## src/rtl/driver_pkg.sv

```systemverilog
// Shared constants and types for the KS0108 frame-buffer driver.
package driver_pkg;

   localparam logic [7:0] CMD_DISP_ON    = 8'h3F;
   localparam logic [7:0] CMD_START_LINE = 8'hC0;
   localparam logic [7:0] CMD_SET_PAGE   = 8'hB8;
   localparam logic [7:0] CMD_SET_Y      = 8'h40;

   localparam logic [1:0] CS_NONE  = 2'b00;
   localparam logic [1:0] CS_LEFT  = 2'b01;
   localparam logic [1:0] CS_RIGHT = 2'b10;
   localparam logic [1:0] CS_BOTH  = 2'b11;

   // Top-level FSM state encoding
   typedef logic [2:0] state_t;
   localparam state_t ST_RST_HOLD  = 3'd0;
   localparam state_t ST_IDLE      = 3'd1;
   localparam state_t ST_INIT_ON   = 3'd2;
   localparam state_t ST_INIT_LINE = 3'd3;
   localparam state_t ST_SET_PAGE  = 3'd4;
   localparam state_t ST_SET_Y     = 3'd5;
   localparam state_t ST_DATA      = 3'd6;

   typedef enum logic [2:0] {
      PH_IDLE = 3'd0,
      PH_A    = 3'd1,
      PH_B    = 3'd2,
      PH_C    = 3'd3,
      PH_D    = 3'd4
   } phase_e;

endpackage

```

## src/rtl/driver_write_phy.sv

```systemverilog
// Sequences one LCD bus write (setup, byte capture, E high, E low); takes the
// next request on the final E-low clock so writes run back-to-back.
module lcd_write_phy
   import driver_pkg::*;
#(
   parameter int E_CYCLES = 4
)
(
   input  logic       clk,
   input  logic       rst,
   input  logic       req_i,
   input  logic       src_data_i,
   input  logic       dori_i,
   input  logic [1:0] cs_i,
   input  logic [7:0] cmd_i,
   input  logic [7:0] data_i,
   output logic       done_o,
   output logic [7:0] db_o,
   output logic       dori_o,
   output logic [1:0] cs_o,
   output logic       en_o
);

   localparam int CW = (E_CYCLES > 1) ? $clog2(E_CYCLES) : 1;
   localparam logic [CW-1:0] CNT_LAST = CW'(E_CYCLES - 1);

   phase_e        ph_q, ph_d;
   logic [CW-1:0] cnt_q, cnt_d;
   logic [7:0]    db_q, db_d;
   logic [7:0]    cmd_q, cmd_d;
   logic          src_q, src_d;
   logic          dori_q, dori_d;
   logic          en_q, en_d;
   logic [1:0]    cs_q, cs_d;

   assign done_o = (ph_q == PH_IDLE) || ((ph_q == PH_D) && (cnt_q == CNT_LAST));

   always_comb begin
      ph_d   = ph_q;
      cnt_d  = cnt_q;
      db_d   = db_q;
      cmd_d  = cmd_q;
      src_d  = src_q;
      dori_d = dori_q;
      en_d   = en_q;
      cs_d   = cs_q;
      case (ph_q)
         PH_IDLE: ;
         PH_A: ph_d = PH_B;
         PH_B: begin
            // Read data arrives during B, one clock after the address was issued
            db_d  = src_q ? data_i : cmd_q;
            en_d  = 1'b1;
            cnt_d = '0;
            ph_d  = PH_C;
         end
         PH_C: begin
            cnt_d = cnt_q + 1'b1;
            if (cnt_q == CNT_LAST) begin
               en_d  = 1'b0;
               cnt_d = '0;
               ph_d  = PH_D;
            end
         end
         PH_D: begin
            cnt_d = cnt_q + 1'b1;
            if (cnt_q == CNT_LAST) begin
               cs_d   = CS_NONE;
               dori_d = 1'b0;
               cnt_d  = '0;
               ph_d   = PH_IDLE;
            end
         end
         default: ph_d = PH_IDLE;
      endcase
      if (req_i && done_o) begin
         ph_d   = PH_A;
         cnt_d  = '0;
         cs_d   = cs_i;
         dori_d = dori_i;
         src_d  = src_data_i;
         cmd_d  = cmd_i;
      end
   end

   always_ff @(posedge clk or posedge rst) begin
      if (rst) begin
         ph_q   <= PH_IDLE;
         cnt_q  <= '0;
         db_q   <= '0;
         cmd_q  <= '0;
         src_q  <= 1'b0;
         dori_q <= 1'b0;
         en_q   <= 1'b0;
         cs_q   <= CS_NONE;
      end else begin
         ph_q   <= ph_d;
         cnt_q  <= cnt_d;
         db_q   <= db_d;
         cmd_q  <= cmd_d;
         src_q  <= src_d;
         dori_q <= dori_d;
         en_q   <= en_d;
         cs_q   <= cs_d;
      end
   end

   assign db_o   = db_q;
   assign dori_o = dori_q;
   assign cs_o   = cs_q;
   assign en_o   = en_q;

endmodule

```

## src/rtl/driver.sv

```systemverilog
// Full-screen refresh of a two-chip 128x64 KS0108 panel from a 1 KiB frame buffer.
// Owns reset hold, refresh request latch, page/chip/column sequencing and addressing.
module driver
   import driver_pkg::*;
#(
   parameter int E_CYCLES   = 4,
   parameter int RST_CYCLES = 8
)
(
   input  logic       clk,
   input  logic       rst,
   input  logic       start_i,
   output logic [9:0] addr_o,
   input  logic [7:0] data_i,
   output logic [7:0] db_o,
   output logic       dori_o,
   output logic [1:0] cs_o,
   output logic       en_o,
   output logic       rw_o,
   output logic       rst_o
);

   localparam int RCW = (RST_CYCLES > 1) ? $clog2(RST_CYCLES) : 1;
   localparam logic [RCW-1:0] RST_LAST = RCW'(RST_CYCLES - 1);

   state_t         state_q, state_d;
   logic [RCW-1:0] rcnt_q, rcnt_d;
   logic           pend_q, pend_d;
   logic [2:0]     page_q, page_d;
   logic           chip_q, chip_d;
   logic [5:0]     y_q, y_d;
   logic [9:0]     addr_q, addr_d;
   logic           lcd_rst_q, lcd_rst_d;

   logic       wr_req, wr_src, wr_dori, phy_done, issue;
   logic [1:0] wr_cs, chip_cs;
   logic [7:0] wr_cmd;

   assign chip_cs = chip_q ? CS_RIGHT : CS_LEFT;
   assign issue   = wr_req && phy_done;

   always_comb begin
      wr_req  = 1'b0;
      wr_src  = 1'b0;
      wr_dori = 1'b0;
      wr_cs   = CS_BOTH;
      wr_cmd  = CMD_DISP_ON;
      case (state_q)
         ST_INIT_ON:   wr_req = 1'b1;
         ST_INIT_LINE: begin
            wr_req = 1'b1;
            wr_cmd = CMD_START_LINE;
         end
         ST_SET_PAGE: begin
            wr_req = 1'b1;
            wr_cs  = chip_cs;
            wr_cmd = CMD_SET_PAGE | {5'b0, page_q};
         end
         ST_SET_Y: begin
            wr_req = 1'b1;
            wr_cs  = chip_cs;
            wr_cmd = CMD_SET_Y;
         end
         ST_DATA: begin
            wr_req  = 1'b1;
            wr_src  = 1'b1;
            wr_dori = 1'b1;
            wr_cs   = chip_cs;
         end
         default: ;
      endcase
   end

   always_comb begin
      state_d   = state_q;
      rcnt_d    = rcnt_q;
      pend_d    = pend_q | start_i;
      page_d    = page_q;
      chip_d    = chip_q;
      y_d       = y_q;
      addr_d    = addr_q;
      lcd_rst_d = lcd_rst_q;
      case (state_q)
         ST_RST_HOLD: begin
            if (rcnt_q == RST_LAST) begin
               lcd_rst_d = 1'b1;
               state_d   = ST_IDLE;
            end else begin
               rcnt_d = rcnt_q + 1'b1;
            end
         end
         ST_IDLE: begin
            if (pend_q) begin
               // A request coinciding with the launch still counts as a new one
               pend_d  = start_i;
               page_d  = '0;
               chip_d  = 1'b0;
               y_d     = '0;
               state_d = ST_INIT_ON;
            end
         end
         ST_INIT_ON:   if (issue) state_d = ST_INIT_LINE;
         ST_INIT_LINE: if (issue) state_d = ST_SET_PAGE;
         ST_SET_PAGE:  if (issue) state_d = ST_SET_Y;
         ST_SET_Y: begin
            if (issue) begin
               y_d     = '0;
               state_d = ST_DATA;
            end
         end
         ST_DATA: begin
            if (issue) begin
               addr_d = {page_q, chip_q, y_q};
               y_d    = y_q + 1'b1;
               if (y_q == 6'd63) begin
                  chip_d  = ~chip_q;
                  state_d = ST_SET_PAGE;
                  if (chip_q) begin
                     if (page_q == 3'd7) state_d = ST_IDLE;
                     else                page_d  = page_q + 1'b1;
                  end
               end
            end
         end
         default: state_d = ST_IDLE;
      endcase
   end

   always_ff @(posedge clk or posedge rst) begin
      if (rst) begin
         state_q   <= ST_RST_HOLD;
         rcnt_q    <= '0;
         pend_q    <= 1'b0;
         page_q    <= '0;
         chip_q    <= 1'b0;
         y_q       <= '0;
         addr_q    <= '0;
         lcd_rst_q <= 1'b0;
      end else begin
         state_q   <= state_d;
         rcnt_q    <= rcnt_d;
         pend_q    <= pend_d;
         page_q    <= page_d;
         chip_q    <= chip_d;
         y_q       <= y_d;
         addr_q    <= addr_d;
         lcd_rst_q <= lcd_rst_d;
      end
   end

   lcd_write_phy #(
      .E_CYCLES (E_CYCLES)
   ) u_phy (
      .clk        (clk),
      .rst        (rst),
      .req_i      (wr_req),
      .src_data_i (wr_src),
      .dori_i     (wr_dori),
      .cs_i       (wr_cs),
      .cmd_i      (wr_cmd),
      .data_i     (data_i),
      .done_o     (phy_done),
      .db_o       (db_o),
      .dori_o     (dori_o),
      .cs_o       (cs_o),
      .en_o       (en_o)
   );

   assign addr_o = addr_q;
   assign rst_o  = lcd_rst_q;
   assign rw_o   = 1'b0;

endmodule

```

## config.mk

```make
export PLATFORM = ihp-sg13g2
export DESIGN_NAME = driver
export DESIGN_NICKNAME = d
export VERILOG_FILES = /design/src/rtl/driver_pkg.sv /design/src/rtl/driver_write_phy.sv /design/src/rtl/driver.sv
export SDC_FILE = /design/constraint.sdc
export NUM_CORES = 1
export LEC_CHECK = 0
export BUFFER_PORTS_ARGS = -buffer_cell sg13g2_buf_2
export CAP_MARGIN = 0
export CORE_ASPECT_RATIO = 1.25
export CORE_MARGIN = 20
export CORE_UTILIZATION = 45
export DETAILED_ROUTE_END_ITERATION = 8
export GPL_TIMING_DRIVEN = 0
export PLACE_DENSITY = 0.69
export SLEW_MARGIN = 20
export SYNTH_ARGS = -nofsm -noshare
export SYNTH_HDL_FRONTEND = slang
export SYNTH_SLANG_ARGS = --single-unit
```

## constraint.sdc

```tcl
create_clock -name clk -period 1.3 [get_ports clk]
set_input_delay 0.13 -clock clk [delete_from_list [all_inputs] [get_ports clk]]
set_output_delay 0.13 -clock clk [all_outputs]
set_load 0.02 [all_outputs]
```

* Yosys cells after proc, flatten, opt, wreduce, memory -nomap -nowiden
Cells that the tools add are included.
Cells by class: reduce and logical (&&, ||, !) cells 24, add/subtract/negate cells 4, bitwise operators 3, eq/ne operators 28, multiplexer cells 47
Operator list (count):
- $mux 3 | 18
- $pmux 8 s3 | 1
- $ne 2x2->1 const B | 11
- $pmux 3 s7 | 1
- $eq 3x3->1 const B | 6
- $mux 6 | 3
- $pmux 6 s3 | 1
- $pmux 3 s5 | 1
- $mux 2 | 7
- $eq 3x2->1 const B | 4
- $mux 1 | 10
- $reduce_and 2->1 | 5
- $mux 8 | 1
- $reduce_and 4->1 | 2
- $reduce_and 8->1 | 1
- $reduce_bool 2->1 | 4
- $add 3x1->3 const B | 2
- $add 6x1->6 const B | 1
- $eq 3x1->1 const B | 2
- $eq 6x6->1 const B | 1
- $logic_not 3->1 | 2
- $pmux 3 s2 | 1
- $reduce_and 6->1 | 1
- $reduce_bool 3->1 | 2
- 15 further kinds | 18
Word-level totals: register bits after elaboration 54, output and inout port bits 24, input bits 11

* Depth between registers and ports, before layout
Gate-level depths: netlist of the first run.
depth in word-level cells 6, gate-level depth with buffers 7

* Hierarchy
A second synthesis of the first run with hierarchy kept.
Unflattened totals: cells, all modules 288, area, all modules 4962.0 um^2
By module, submodules not included:
- driver | cells each 160, instances 1, sequential area each 1371.7 um^2, area each 2647.1 um^2
- lcd_write_phy | cells each 128, instances 1, sequential area each 1273.7 um^2, area each 2314.9 um^2

* Least setup slack after synthesis of the first run
OpenSTA, ideal clock, no wires.
path type reg-to-reg, start point register y_q[1], end point register page_q[2], period minus slack after synthesis 1.119 ns, arrival time 1.003 ns, setup slack 0.181 ns, buffers on the path 1, data required time 1.183 ns, stages on the path, launching flop included 7, path through dfrbpq_1 > and4_1 > buf_1 > and3_1 > and4_1 > and4_1 > a21o_1
Between the ends: word-level cells in the longest chain between the ends 3
RTL lines:
- from (decl) | line driver.sv:31 | logic [5:0] y_q, y_d;
- from (signal assigned) | line driver.sv:145 | y_q <= y_d;
- $eq 6x6->1 | line driver.sv:115 | if (y_q == 6'd63) begin
- $ne 2x2->1 (no line)
- $reduce_and 6->1 (no line)
- to (signal assigned) | line driver.sv:143 | page_q <= page_d;
- to (decl) | line driver.sv:29 | logic [2:0] page_q, page_d;
Every way passes these cells. A chain may end at the register's enable or synchronous reset.

* Worst setup path after layout of the first run
start point register u_phy.ph_q[1], end point register y_q[3]
Between the ends: word-level cells in the longest chain between the ends 6, elaborated cells between the ends (all ways) 8, those cells by class eq/ne: 3; reduce/logical: 5
RTL lines:
- from (decl) | line driver_write_phy.sv:27 | phase_e ph_q, ph_d;
- from (signal assigned) | line driver_write_phy.sv:97 | ph_q <= ph_d;
- $eq 3x3->1 | line driver_write_phy.sv:36 | assign done_o = (ph_q == PH_IDLE) || ((ph_q == PH_D) && (cnt_q == CNT_LAST));
- $logic_and 1x1->1 | line driver_write_phy.sv:36
- $logic_or 1x1->1 (*) | line driver_write_phy.sv:36
- $logic_and 1x1->1 (*) | line driver.sv:40 | assign issue = wr_req && phy_done;
- $ne 2x2->1 (no line)
- $reduce_and 4->1 (no line) (*)
Mark *: on every way between the ends. The rest lies on a longest branch, timed or not.

==> impl_metrics.env, run 1 <==
export IMPL_run_status="finished, final reports clean"
export IMPL_gp_congestion=0.5097
export IMPL_synth_seq_cells=52
export IMPL_hold_end="pend_q"
export IMPL_cts_made_buffers=9
export IMPL_core_area_mm2=0.01005
export IMPL_crit_reg2reg_capture="y_q[3]"
export IMPL_num_io_pins=35
export IMPL_remaining_drc_errors=0
export IMPL_routed_via_count=2302
export IMPL_finalCoreUtilization_pct=55.91
export IMPL_finalHoldWorstSlack_ns=0.05402
export IMPL_cts_tree="done"
export IMPL_cts_max_path_buffers=2
export IMPL_hold_start="start_i"
export IMPL_die_area_mm2=0.02044
export IMPL_beginning_of_the_worst_register_to_register_path="u_phy.ph_q[1]"
export IMPL_rsz0062_at_grt="yes"
export IMPL_maxSlewViolCount=0
export IMPL_detailedPlace_worstSlack_ns=-0.3190
export IMPL_cp_required_ns=1.42
export IMPL_criticalPathCategory="flip-flop to flip-flop"
export IMPL_ctsHoldBuffers=0
export IMPL_global_route_usage_total_pct=6.036
export IMPL_final_hold_viols=0
export IMPL_worst_clock_skew_ns=0.004269
export IMPL_drt_antenna_violating_nets=0
export IMPL_ctsRootBufferMaster="sg13g2_buf_4"
export IMPL_drive_gt1_share_pct=23.55
export IMPL_drt_pass1_iter_count=4
export IMPL_nFillCells=544
export IMPL_r2r_setup_slack_ns=0.06
export IMPL_vdd_ir_drop_max_mv=8.758
export IMPL_area_grow_syn2layout_pct=18.16
export IMPL_drt_total_wl_um=8962
export IMPL_post_route_period_util_pct=95.21
export IMPL_dieHeight_um=154.9
export IMPL_netlist_area_mm2=0.004756
export IMPL_grt_first_pass_wirelength_um=13830
export IMPL_via_count_of_the_first_global_routing_pass=2269
export IMPL_final_min_clock_period_ns=1.238
export IMPL_drt_iter0_drc=152
export IMPL_yosys_top_cells_area="sg13g2_dfrbpq_1 54%, sg13g2_a21oi_1 6.9%, sg13g2_o21ai_1 5.2%"
export IMPL_cp_data_arrival_time_ns=1.36
export IMPL_critical_path_startpoint_type="flip-flop"
export IMPL_wl_per_cell_um=24.83
export IMPL_synth_yosys_seq_area_share_pct=53.57
export IMPL_post_drt_via_cell_ratio=6.377
export IMPL_floorplan_rows=29
export IMPL_antenna_found_initial=0
export IMPL_global_route_overflow_total=0
export IMPL_leakage_nw=309.1
export IMPL_hp_class="input port to flip-flop"
export IMPL_ys_dominant_reg_cell="sg13g2_dfrbpq_1"
export IMPL_postSynthNetCount=291
export IMPL_number_of_cells_traversed_by_the_worst_hold_path=2
export IMPL_antennaDiodeCount=0
export IMPL_multi_input_area_mm2=0.002027
export IMPL_synth_top_area_cell="sg13g2_dfrbpq_1"
export IMPL_hpwlAfterDp_um=6462
export IMPL_drv_max_cap_violation_count=0
export IMPL_r2r_worst_path_cells=9
export IMPL_postSynthCellCount=280
export IMPL_power_per_cell_area_mw_per_mm2=956.9
export IMPL_pin_count_of_the_biggest_net_entering_global_routing=9
export IMPL_timing_critical_path_fanout_max=8
export IMPL_relative_slew_margins_pct=90.22
export IMPL_synthDistinctLibCells=30
export IMPL_finalSetupViolations=0
export IMPL_cts_htree_levels=3
export IMPL_tritoncts_num_sinks=52
export IMPL_floorplan_initialDensity_pct=47.32
export IMPL_setup_tns_final_ns=0
export IMPL_number_of_max_fanout_violations_in_the_final_report=0
export IMPL_layout_area_seq_mm2=0.002555
export IMPL_clk_insertion_delay_late_ns=0.23
export IMPL_synth_yosys_warnings=1
export IMPL_net_count_reported_at_finish=370
export IMPL_fmax_mhz=807.9
export IMPL_synth_top_area_share_pct=53.57
export IMPL_setup_ws_ns=0.06226
export IMPL_clkSlewWorstSetupHoldPaths_ns=0.05
export IMPL_syn_avg_cell_area_um2=16.98
export IMPL_die_width_um=131.9
export IMPL_endpoint_kind="flip-flop"
export IMPL_tap_cells=0
export IMPL_max_slew_worst_pin_slew_ns=0.2452
export IMPL_io_buffers=33
[per-stage QoR]
stage / cell area, um^2 / instances / total power, mW
floorplan: 4756 / 280 / 4.035
global placement: 5055 / 313 / 4.438
detailed placement: 5200 / 333 / 4.545
CTS: 5452 / 352 / 5.241
global route: 5619 / 361 / 5.674
finish: 5619 / 361 / 5.377
[flip-flops by register name, indices dropped and copies added, names as in the netlist]
register	flops
u_phy.ph_q	3
pend_q	1
u_phy.cmd_q	6
page_q	3
state_q	3
addr_o	10
u_phy.cnt_q	2
rcnt_q	3
u_phy.en_o	1
y_q	6
u_phy.cs_o	2
u_phy.src_q	1
chip_q	1
u_phy.db_o	8
u_phy.dori_o	1
rst_o	1
[area by class of cell]
type	instances	area share (%)
Sequential cell	52	45.46
Multi-Input combinational cell	198	36.07
Timing Repair Buffer	68	11.56
Buffer	13	2.454
Clock buffer	9	2.325
Inverter	16	1.614
Clock inverter	4	0.3875
Tie cell	1	0.1292
[Yosys cell counts (all sizes together), types with 4 or more instances]
master,n
or2,6
dfrbpq,52
buf,13
a21oi,37
nand2b,7
a221oi,5
nor3,6
and4,4
nand2,17
mux2,9
nor2b,5
and3,8
inv,16
a21o,12
nand3,11
and2,8
nor2,25
a22oi,9
o21ai,27
[cells in the final DEF, fill, tap and decap left out, types with 4 or more instances in the layout]
master	netlist	routed
sg13g2_nand3_1	11	11
sg13g2_a22oi_1	9	9
sg13g2_and4_1	4	4
sg13g2_dfrbpq_1	52	48
sg13g2_nand2b_1	6	6
sg13g2_buf_8	1	4
sg13g2_nor2b_1	5	5
sg13g2_mux2_1	9	9
sg13g2_nor2_1	24	19
sg13g2_o21ai_1	27	27
sg13g2_and2_1	8	7
sg13g2_inv_1	14	18
sg13g2_nor2_2	1	6
sg13g2_buf_2	2	42
sg13g2_a21o_1	12	12
sg13g2_a221oi_1	5	5
sg13g2_or2_1	6	6
sg13g2_a21oi_1	36	34
sg13g2_buf_4	3	17
sg13g2_and3_1	8	8
sg13g2_buf_1	7	27
sg13g2_dfrbpq_2	0	4
sg13g2_nand2_1	17	16
[power by group]
group | switching (mW) | internal, mW
clock | 0.341 | 0.265
combinational | 1.06 | 0.848
sequential | 0.187 | 2.67
total | 1.59 | 3.79
[per-layer routing]
layer	part of all wire, %	wire, um	global-route usage (%)
Metal5	0	0	0
Metal3	44	3923	9.323
Metal2	52	4657	15.43
Metal4	4.2	380	0.2088
[cell families after synthesis]
kind of cell,Yosys count,share of synthesized area [%]
AOI/OAI and AO/OA,90,19.11
buffers and inverters,29,4.770
DFF,52,53.57
muxes,9,3.434
other,1,0.1526
and+or+nand+nor,99,18.96
[worst max-delay path: stages, from the launching register on]
cell	delay [ns]
sg13g2_dfrbpq_1	0.18
sg13g2_buf_4	0.07
sg13g2_buf_2	0.11
sg13g2_or2_1	0.12
sg13g2_a21oi_2	0.11
sg13g2_buf_8	0.12
sg13g2_a22oi_1	0.06
sg13g2_buf_2	0.13
sg13g2_a21o_1	0.12
sg13g2_a21o_1	0.11
[what timing repair did]
item,in CTS,in global routing
pin swaps,4,5
cloned,0,0
gates resized for setup,17,18
setup buffers,6,9
setup endpoints to repair,38,16
[worst max path at each step]
stage | depth (start not counted) | end | slack [ns] | from
floorplan | 1 | addr_o[0] | 0.05 | rst
global placement | 2 | rst_o | -0.37 | rst
detailed placement | 8 | addr_o[8] | -0.32 | u_phy.ph_q[1]
CTS | 9 | state_q[0] | 0.007 | state_q[0]
global route | 9 | state_q[0] | -0.009 | state_q[0]
finish | 9 | y_q[3] | 0.06 | u_phy.ph_q[1]
No activity file was read; power rests on OpenSTA's default activity.
==> run 2: changes to the inputs <==
--- a/config.mk
+++ b/config.mk
@@ -6,13 +6,13 @@
 export NUM_CORES = 1
 export LEC_CHECK = 0
 export BUFFER_PORTS_ARGS = -buffer_cell sg13g2_buf_2
-export CAP_MARGIN = 0
+export CAP_MARGIN = 5
 export CORE_ASPECT_RATIO = 1.25
 export CORE_MARGIN = 20
 export CORE_UTILIZATION = 45
 export DETAILED_ROUTE_END_ITERATION = 8
 export GPL_TIMING_DRIVEN = 0
-export PLACE_DENSITY = 0.69
+export PLACE_DENSITY_LB_ADDON = 0.2
 export SLEW_MARGIN = 20
 export SYNTH_ARGS = -nofsm -noshare
 export SYNTH_HDL_FRONTEND = slang
==> run 2 against run 1 <==
Sequential share of layout area is 0.062 points lower. Critical path depth is 3 lower. Non-clock buffer count is 1 lower. Via count is 1.4% lower.
==> impl_metrics.env, run 2 (synthesis gave the netlist of run 1 again) <==
export IMPL_crit_buf_inv=1
export IMPL_run_status="finished, final reports clean"
export IMPL_critical_path_slowest_cell="sg13g2_dfrbpq_1"
export IMPL_max_slew_worst_pin_slew_ns=0.2328
export IMPL_power_per_cell_area_mw_per_mm2=950.3
export IMPL_nFillCells=546
export IMPL_route_metal3_wl_um=3984
export IMPL_largest_reg_flops=10
export IMPL_layout_cells_most_common="sg13g2_dfrbpq_1"
export IMPL_vdd_ir_drop_max_mv=8.545
export IMPL_endpoint_kind="flip-flop"
export IMPL_finalCoreUtilization_pct=55.95
export IMPL_net_count_reported_at_finish=369
export IMPL_cts_max_path_buffers=2
export IMPL_remaining_drc_errors=0
export IMPL_layout_area_seq_mm2=0.002553
export IMPL_cts_htree_levels=3
export IMPL_worstPathCellList="and4_1 > buf_1 > and3_1 > and4_1 > and4_1 > a21o_1"
export IMPL_worst_path_dominant_cell_family="simple AND/OR/NAND/NOR gates"
export IMPL_die_width_um=131.9
export IMPL_dieHeight_um=154.9
export IMPL_worst_clock_skew_ns=0.004669
export IMPL_wl_per_cell_um=24.80
export IMPL_antennaDiodeCount=0
export IMPL_number_of_max_fanout_violations_in_the_final_report=0
export IMPL_global_route_usage_total_pct=6.225
export IMPL_floorplan_rows=29
export IMPL_layout_cells_most_common_list="49 x sg13g2_dfrbpq_1, 38 x sg13g2_buf_2, 34 x sg13g2_a21oi_1"
export IMPL_io_buffers=33
export IMPL_post_drt_via_cell_ratio=6.303
export IMPL_tap_cells=0
export IMPL_drt_iter0_drc=119
export IMPL_place_detailed_instances=334
export IMPL_routed_via_count=2269
export IMPL_final_min_clock_period_ns=1.231
export IMPL_area_grow_syn2layout_pct=18.24
export IMPL_final_hold_viols=0
export IMPL_worstSetupPathDepth=6
export IMPL_maxSlewViolCount=0
export IMPL_cts_made_buffers=9
export IMPL_cp_data_arrival_time_ns=1.35
export IMPL_clk_insertion_delay_late_ns=0.23
export IMPL_detailroute_wirelength_metal4_um=333
export IMPL_totalPowerFinal_mw=5.344
export IMPL_clkSlewWorstSetupHoldPaths_ns=0.05
export IMPL_cp_required_ns=1.42
export IMPL_drive_gt1_share_pct=22.22
export IMPL_relative_slew_margins_pct=90.72
export IMPL_metal2_length_um=4598
export IMPL_drv_max_cap_violation_count=0
export IMPL_die_area_mm2=0.02044
export IMPL_hpwlAfterDp_um=6624
export IMPL_num_io_pins=35
export IMPL_number_of_cells_traversed_by_the_worst_hold_path=2
export IMPL_gp_congestion=0.4961
export IMPL_fmax_mhz=812.5
export IMPL_criticalPathCategory="flip-flop to flip-flop"
export IMPL_tritoncts_num_sinks=52
export IMPL_multi_input_area_mm2=0.002016
export IMPL_timing_critical_path_fanout_max=6
export IMPL_global_route_overflow_total=0
export IMPL_drt_pass1_iter_count=4
export IMPL_finalHoldWorstSlack_ns=0.05275
export IMPL_core_area_mm2=0.01005
export IMPL_leakage_nw=309.6
export IMPL_finalSetupViolations=0
export IMPL_critical_path_startpoint_type="flip-flop"
export IMPL_pin_count_of_the_biggest_net_entering_global_routing=9
export IMPL_drt_antenna_violating_nets=0
export IMPL_critPathMostFrequentCell="sg13g2_and4_1"
export IMPL_max_stage_delay_ns=0.23
export IMPL_cts_tree="done"
export IMPL_via_count_of_the_first_global_routing_pass=2356
export IMPL_instances_no_fill=360
export IMPL_r2r_worst_path_cells=6
export IMPL_post_route_period_util_pct=94.68
export IMPL_final_area_mm2=0.005623
export IMPL_grt_first_pass_wirelength_um=14450
export IMPL_drt_total_wl_um=8929
export IMPL_floorplan_initialDensity_pct=47.32
export IMPL_hp_class="input port to flip-flop"
export IMPL_antenna_found_initial=0
export IMPL_ctsRootBufferMaster="sg13g2_buf_4"
export IMPL_placed_cell_area_mm2=0.005207
export IMPL_ctsHoldBuffers=0
export IMPL_r2r_setup_slack_ns=0.07
==> run 2: changes by cell type in the layout (fill, tap and decap cells not counted), sizes merged <==
cell / previous run / this run
buf: 90 / 89
==> run 2: metal layers <==
layer / track usage, % / vias to the layer above / part of all wire [%]
Metal1: - / 1184 / -
Metal2: 15.80 / 1031 / 51
Metal3: 9.755 / 52 / 45
Metal4: 0.1392 / 2 / 3.7
Metal5: 0 / - / 0.13
==> run 2: worst paths after layout <==
check | from | to
worst max-delay path | y_q[2] | page_q[2]
worst min-delay path | start_i | pend_q
worst max register to register | y_q[2] | page_q[2]
worst min register to register | rst_o | rst_o
max in group asynchronous | rst | addr_o[6]
min in group asynchronous | rst | u_phy.db_o[1]
==> run 2: layout make-up <==
type                    instances  area share, %
plain buffers                  13          2.807
clock buffers                   9          2.323
clock inverters                 4         0.3872
inverters                      16          1.613
multi-input cells             198          35.85
flip-flops and latches         52          45.40
tie cells                       1         0.1291
repair buffers                 67          11.49
==> run 2: report_power, final <==
group / switching (mW) / internal [mW]
combinational: 1.04 / 0.840
sequential: 0.184 / 2.67
clock: 0.346 / 0.265
==> run 2: what timing repair did <==
item                       CTS  global route
pin swaps                    4             3
gates resized for setup     18            16
setup buffers                7             6
setup endpoints to repair   38            18
==> run 2: metrics by stage <==
step                worst slack (ns)   TNS, ns
finish                       0.06922         0
global route                -0.02054  -0.02367
CTS                          0.01251         0
detailed placement           -0.2910    -5.199
global placement             -0.3760    -18.93
floorplan                    0.05197         0
==> run 2: worst reg2reg max path, stage delays in order, from the launching register on <==
cell	delay, ns
sg13g2_dfrbpq_1	0.23
sg13g2_and4_1	0.17
sg13g2_buf_1	0.13
sg13g2_and3_1	0.16
sg13g2_and4_1	0.18
sg13g2_and4_1	0.17
sg13g2_a21o_1	0.07
==> run 3: changes to the inputs <==
--- a/config.mk
+++ b/config.mk
@@ -7,9 +7,11 @@
 export LEC_CHECK = 0
 export BUFFER_PORTS_ARGS = -buffer_cell sg13g2_buf_2
 export CAP_MARGIN = 5
+export CELL_PAD_IN_SITES_DETAIL_PLACEMENT = 1
+export CELL_PAD_IN_SITES_GLOBAL_PLACEMENT = 1
 export CORE_ASPECT_RATIO = 1.25
 export CORE_MARGIN = 20
-export CORE_UTILIZATION = 45
+export CORE_UTILIZATION = 42
 export DETAILED_ROUTE_END_ITERATION = 8
 export GPL_TIMING_DRIVEN = 0
 export PLACE_DENSITY_LB_ADDON = 0.2
==> run 3 against run 2 <==
Sequential power is essentially flat. Register-to-register slack got worse by 0.04 ns. Combinational power increased by 3%. Sequential share of layout area about the same. Clock power up 3.4%. Critical path depth up 3. Largest cell class unchanged. Largest power group unchanged.
==> impl_metrics.env, run 3 (synthesis gave the netlist of run 1 again) <==
export IMPL_run_status="finished, final reports clean"
export IMPL_worst_path_dominant_cell_family="buffers and inverters"
export IMPL_cts_htree_levels=3
export IMPL_multi_input_area_mm2=0.002003
export IMPL_gp_congestion=0.4811
export IMPL_timing_critical_path_fanout_max=8
export IMPL_area_grow_syn2layout_pct=18.24
export IMPL_ctsHoldBuffers=0
export IMPL_final_hold_viols=0
export IMPL_drt_total_wl_um=9711
export IMPL_fmax_mhz=786.0
export IMPL_leakage_nw=317.5
export IMPL_num_io_pins=35
export IMPL_nFillCells=723
export IMPL_die_area_mm2=0.02149
export IMPL_clkSlewWorstSetupHoldPaths_ns=0.05
export IMPL_hpwlAfterDp_um=7206
export IMPL_wl_per_cell_um=26.98
export IMPL_number_of_max_fanout_violations_in_the_final_report=0
export IMPL_final_min_clock_period_ns=1.272
export IMPL_drive_gt1_share_pct=21.94
export IMPL_drv_max_cap_violation_count=0
export IMPL_die_width_um=135.2
export IMPL_global_route_overflow_total=0
export IMPL_global_route_usage_total_pct=6.362
export IMPL_io_buffers=33
export IMPL_routed_via_count=2267
export IMPL_largest_reg_flops=10
export IMPL_hp_class="input port to flip-flop"
export IMPL_worstPathCellList="buf_8 > buf_4 > nand2b_2 > nand2b_1 > a221oi_1 > buf_2 > buf_1 > o21ai_1 > mux2_1"
export IMPL_setup_tns_final_ns=0
export IMPL_post_route_period_util_pct=97.87
export IMPL_net_count_reported_at_finish=369
export IMPL_tritoncts_num_sinks=52
export IMPL_max_stage_delay_ns=0.21
export IMPL_antennaDiodeCount=0
export IMPL_cp_required_ns=1.43
export IMPL_relative_slew_margins_pct=89.81
export IMPL_cts_max_path_buffers=2
export IMPL_floorplan_rows=30
export IMPL_critical_path_startpoint_type="flip-flop"
export IMPL_floorplan_initialDensity_pct=44.35
export IMPL_finalSetupViolations=0
export IMPL_criticalPathCategory="flip-flop to flip-flop"
export IMPL_cts_made_buffers=9
export IMPL_tap_cells=0
export IMPL_ctsRootBufferMaster="sg13g2_buf_4"
export IMPL_vdd_ir_drop_max_mv=5.959
export IMPL_drt_pass1_iter_count=4
export IMPL_power_per_cell_area_mw_per_mm2=963.6
export IMPL_layout_cells_most_common="sg13g2_dfrbpq_1"
export IMPL_cts_tree="done"
export IMPL_remaining_drc_errors=0
export IMPL_max_slew_worst_pin_slew_ns=0.2554
export IMPL_layout_cells_most_common_list="48 x sg13g2_dfrbpq_1, 37 x sg13g2_buf_2, 33 x sg13g2_a21oi_1"
export IMPL_drt_antenna_violating_nets=0
export IMPL_cp_data_arrival_time_ns=1.40
export IMPL_clk_insertion_delay_late_ns=0.24
export IMPL_critical_path_slowest_cell="sg13g2_dfrbpq_1"
export IMPL_crit_buf_inv=4
export IMPL_worst_clock_skew_ns=0.005624
export IMPL_endpoint_kind="flip-flop"
export IMPL_antenna_found_initial=0
export IMPL_dieHeight_um=159.0
export IMPL_maxSlewViolCount=0
export IMPL_pin_count_of_the_biggest_net_entering_global_routing=9
export IMPL_post_drt_via_cell_ratio=6.297
export IMPL_setup_ws_ns=0.02771
export IMPL_detailedPlace_worstSlack_ns=-0.3703
export IMPL_core_area_mm2=0.01072
export IMPL_layout_area_seq_mm2=0.002555
export IMPL_totalPowerFinal_mw=5.418
export IMPL_via_count_of_the_first_global_routing_pass=2360
export IMPL_grt_first_pass_wirelength_um=15330
export IMPL_drt_iter0_drc=157
-- run 3: path summary, 6_finish.rpt --
check | to | startpoint | cells after the start | slack [ns]
min | pend_q | start_i | 2 | 0.05
min in group asynchronous | u_phy.ph_q[0] | rst | 4 | 0.36
max | page_q[0] | state_q[0] | 9 | 0.03
max reg2reg | page_q[0] | state_q[0] | 9 | 0.03
max in group asynchronous | addr_o[4] | rst | 6 | 0.32
min reg2reg | rst_o | rst_o | 1 | 0.29
-- run 3: final cells by class --
class / count / share of cell area [%]
Buffer: 11 / 2.259
Clock buffer: 9 / 2.323
Clock inverter: 4 / 0.3872
Inverter: 16 / 1.678
Multi-Input combinational cell: 198 / 35.62
Sequential cell: 52 / 45.43
Tie cell: 1 / 0.1291
Timing Repair Buffer: 69 / 12.17
-- run 3: metal layers --
metal,routed length (um),GRT usage [%],vias up
Metal1,-,-,1189
Metal2,5341,16.49,1043
Metal3,4155,9.651,35
Metal4,214,0,0
Metal5,0,0,-
-- run 3: stage by stage --
stage	instances	area (um^2)	hold slack (ns)	utilization, %
2_1_floorplan	280	4756	0.2274	-
3_5_place_dp	334	5207	0.2770	48.56
4_1_cts	354	5490	0.03419	51.20
6_report	360	5623	0.04629	52.44
3_3_place_gp	313	5055	0.2717	47.14
5_1_grt	360	5623	0.02014	52.44
-- run 3: where the power goes --
part | internal [mW] | switching (mW)
logic | 0.857 | 1.07
clock network | 0.265 | 0.367
registers | 2.67 | 0.185
total | 3.80 | 1.62
-- run 3: timing repair --
item / in CTS / in global routing
resized for setup: 20 / 17
setup buffers: 7 / 8
pin swaps: 5 / 5
endpoints found under the setup margin: 38 / 23
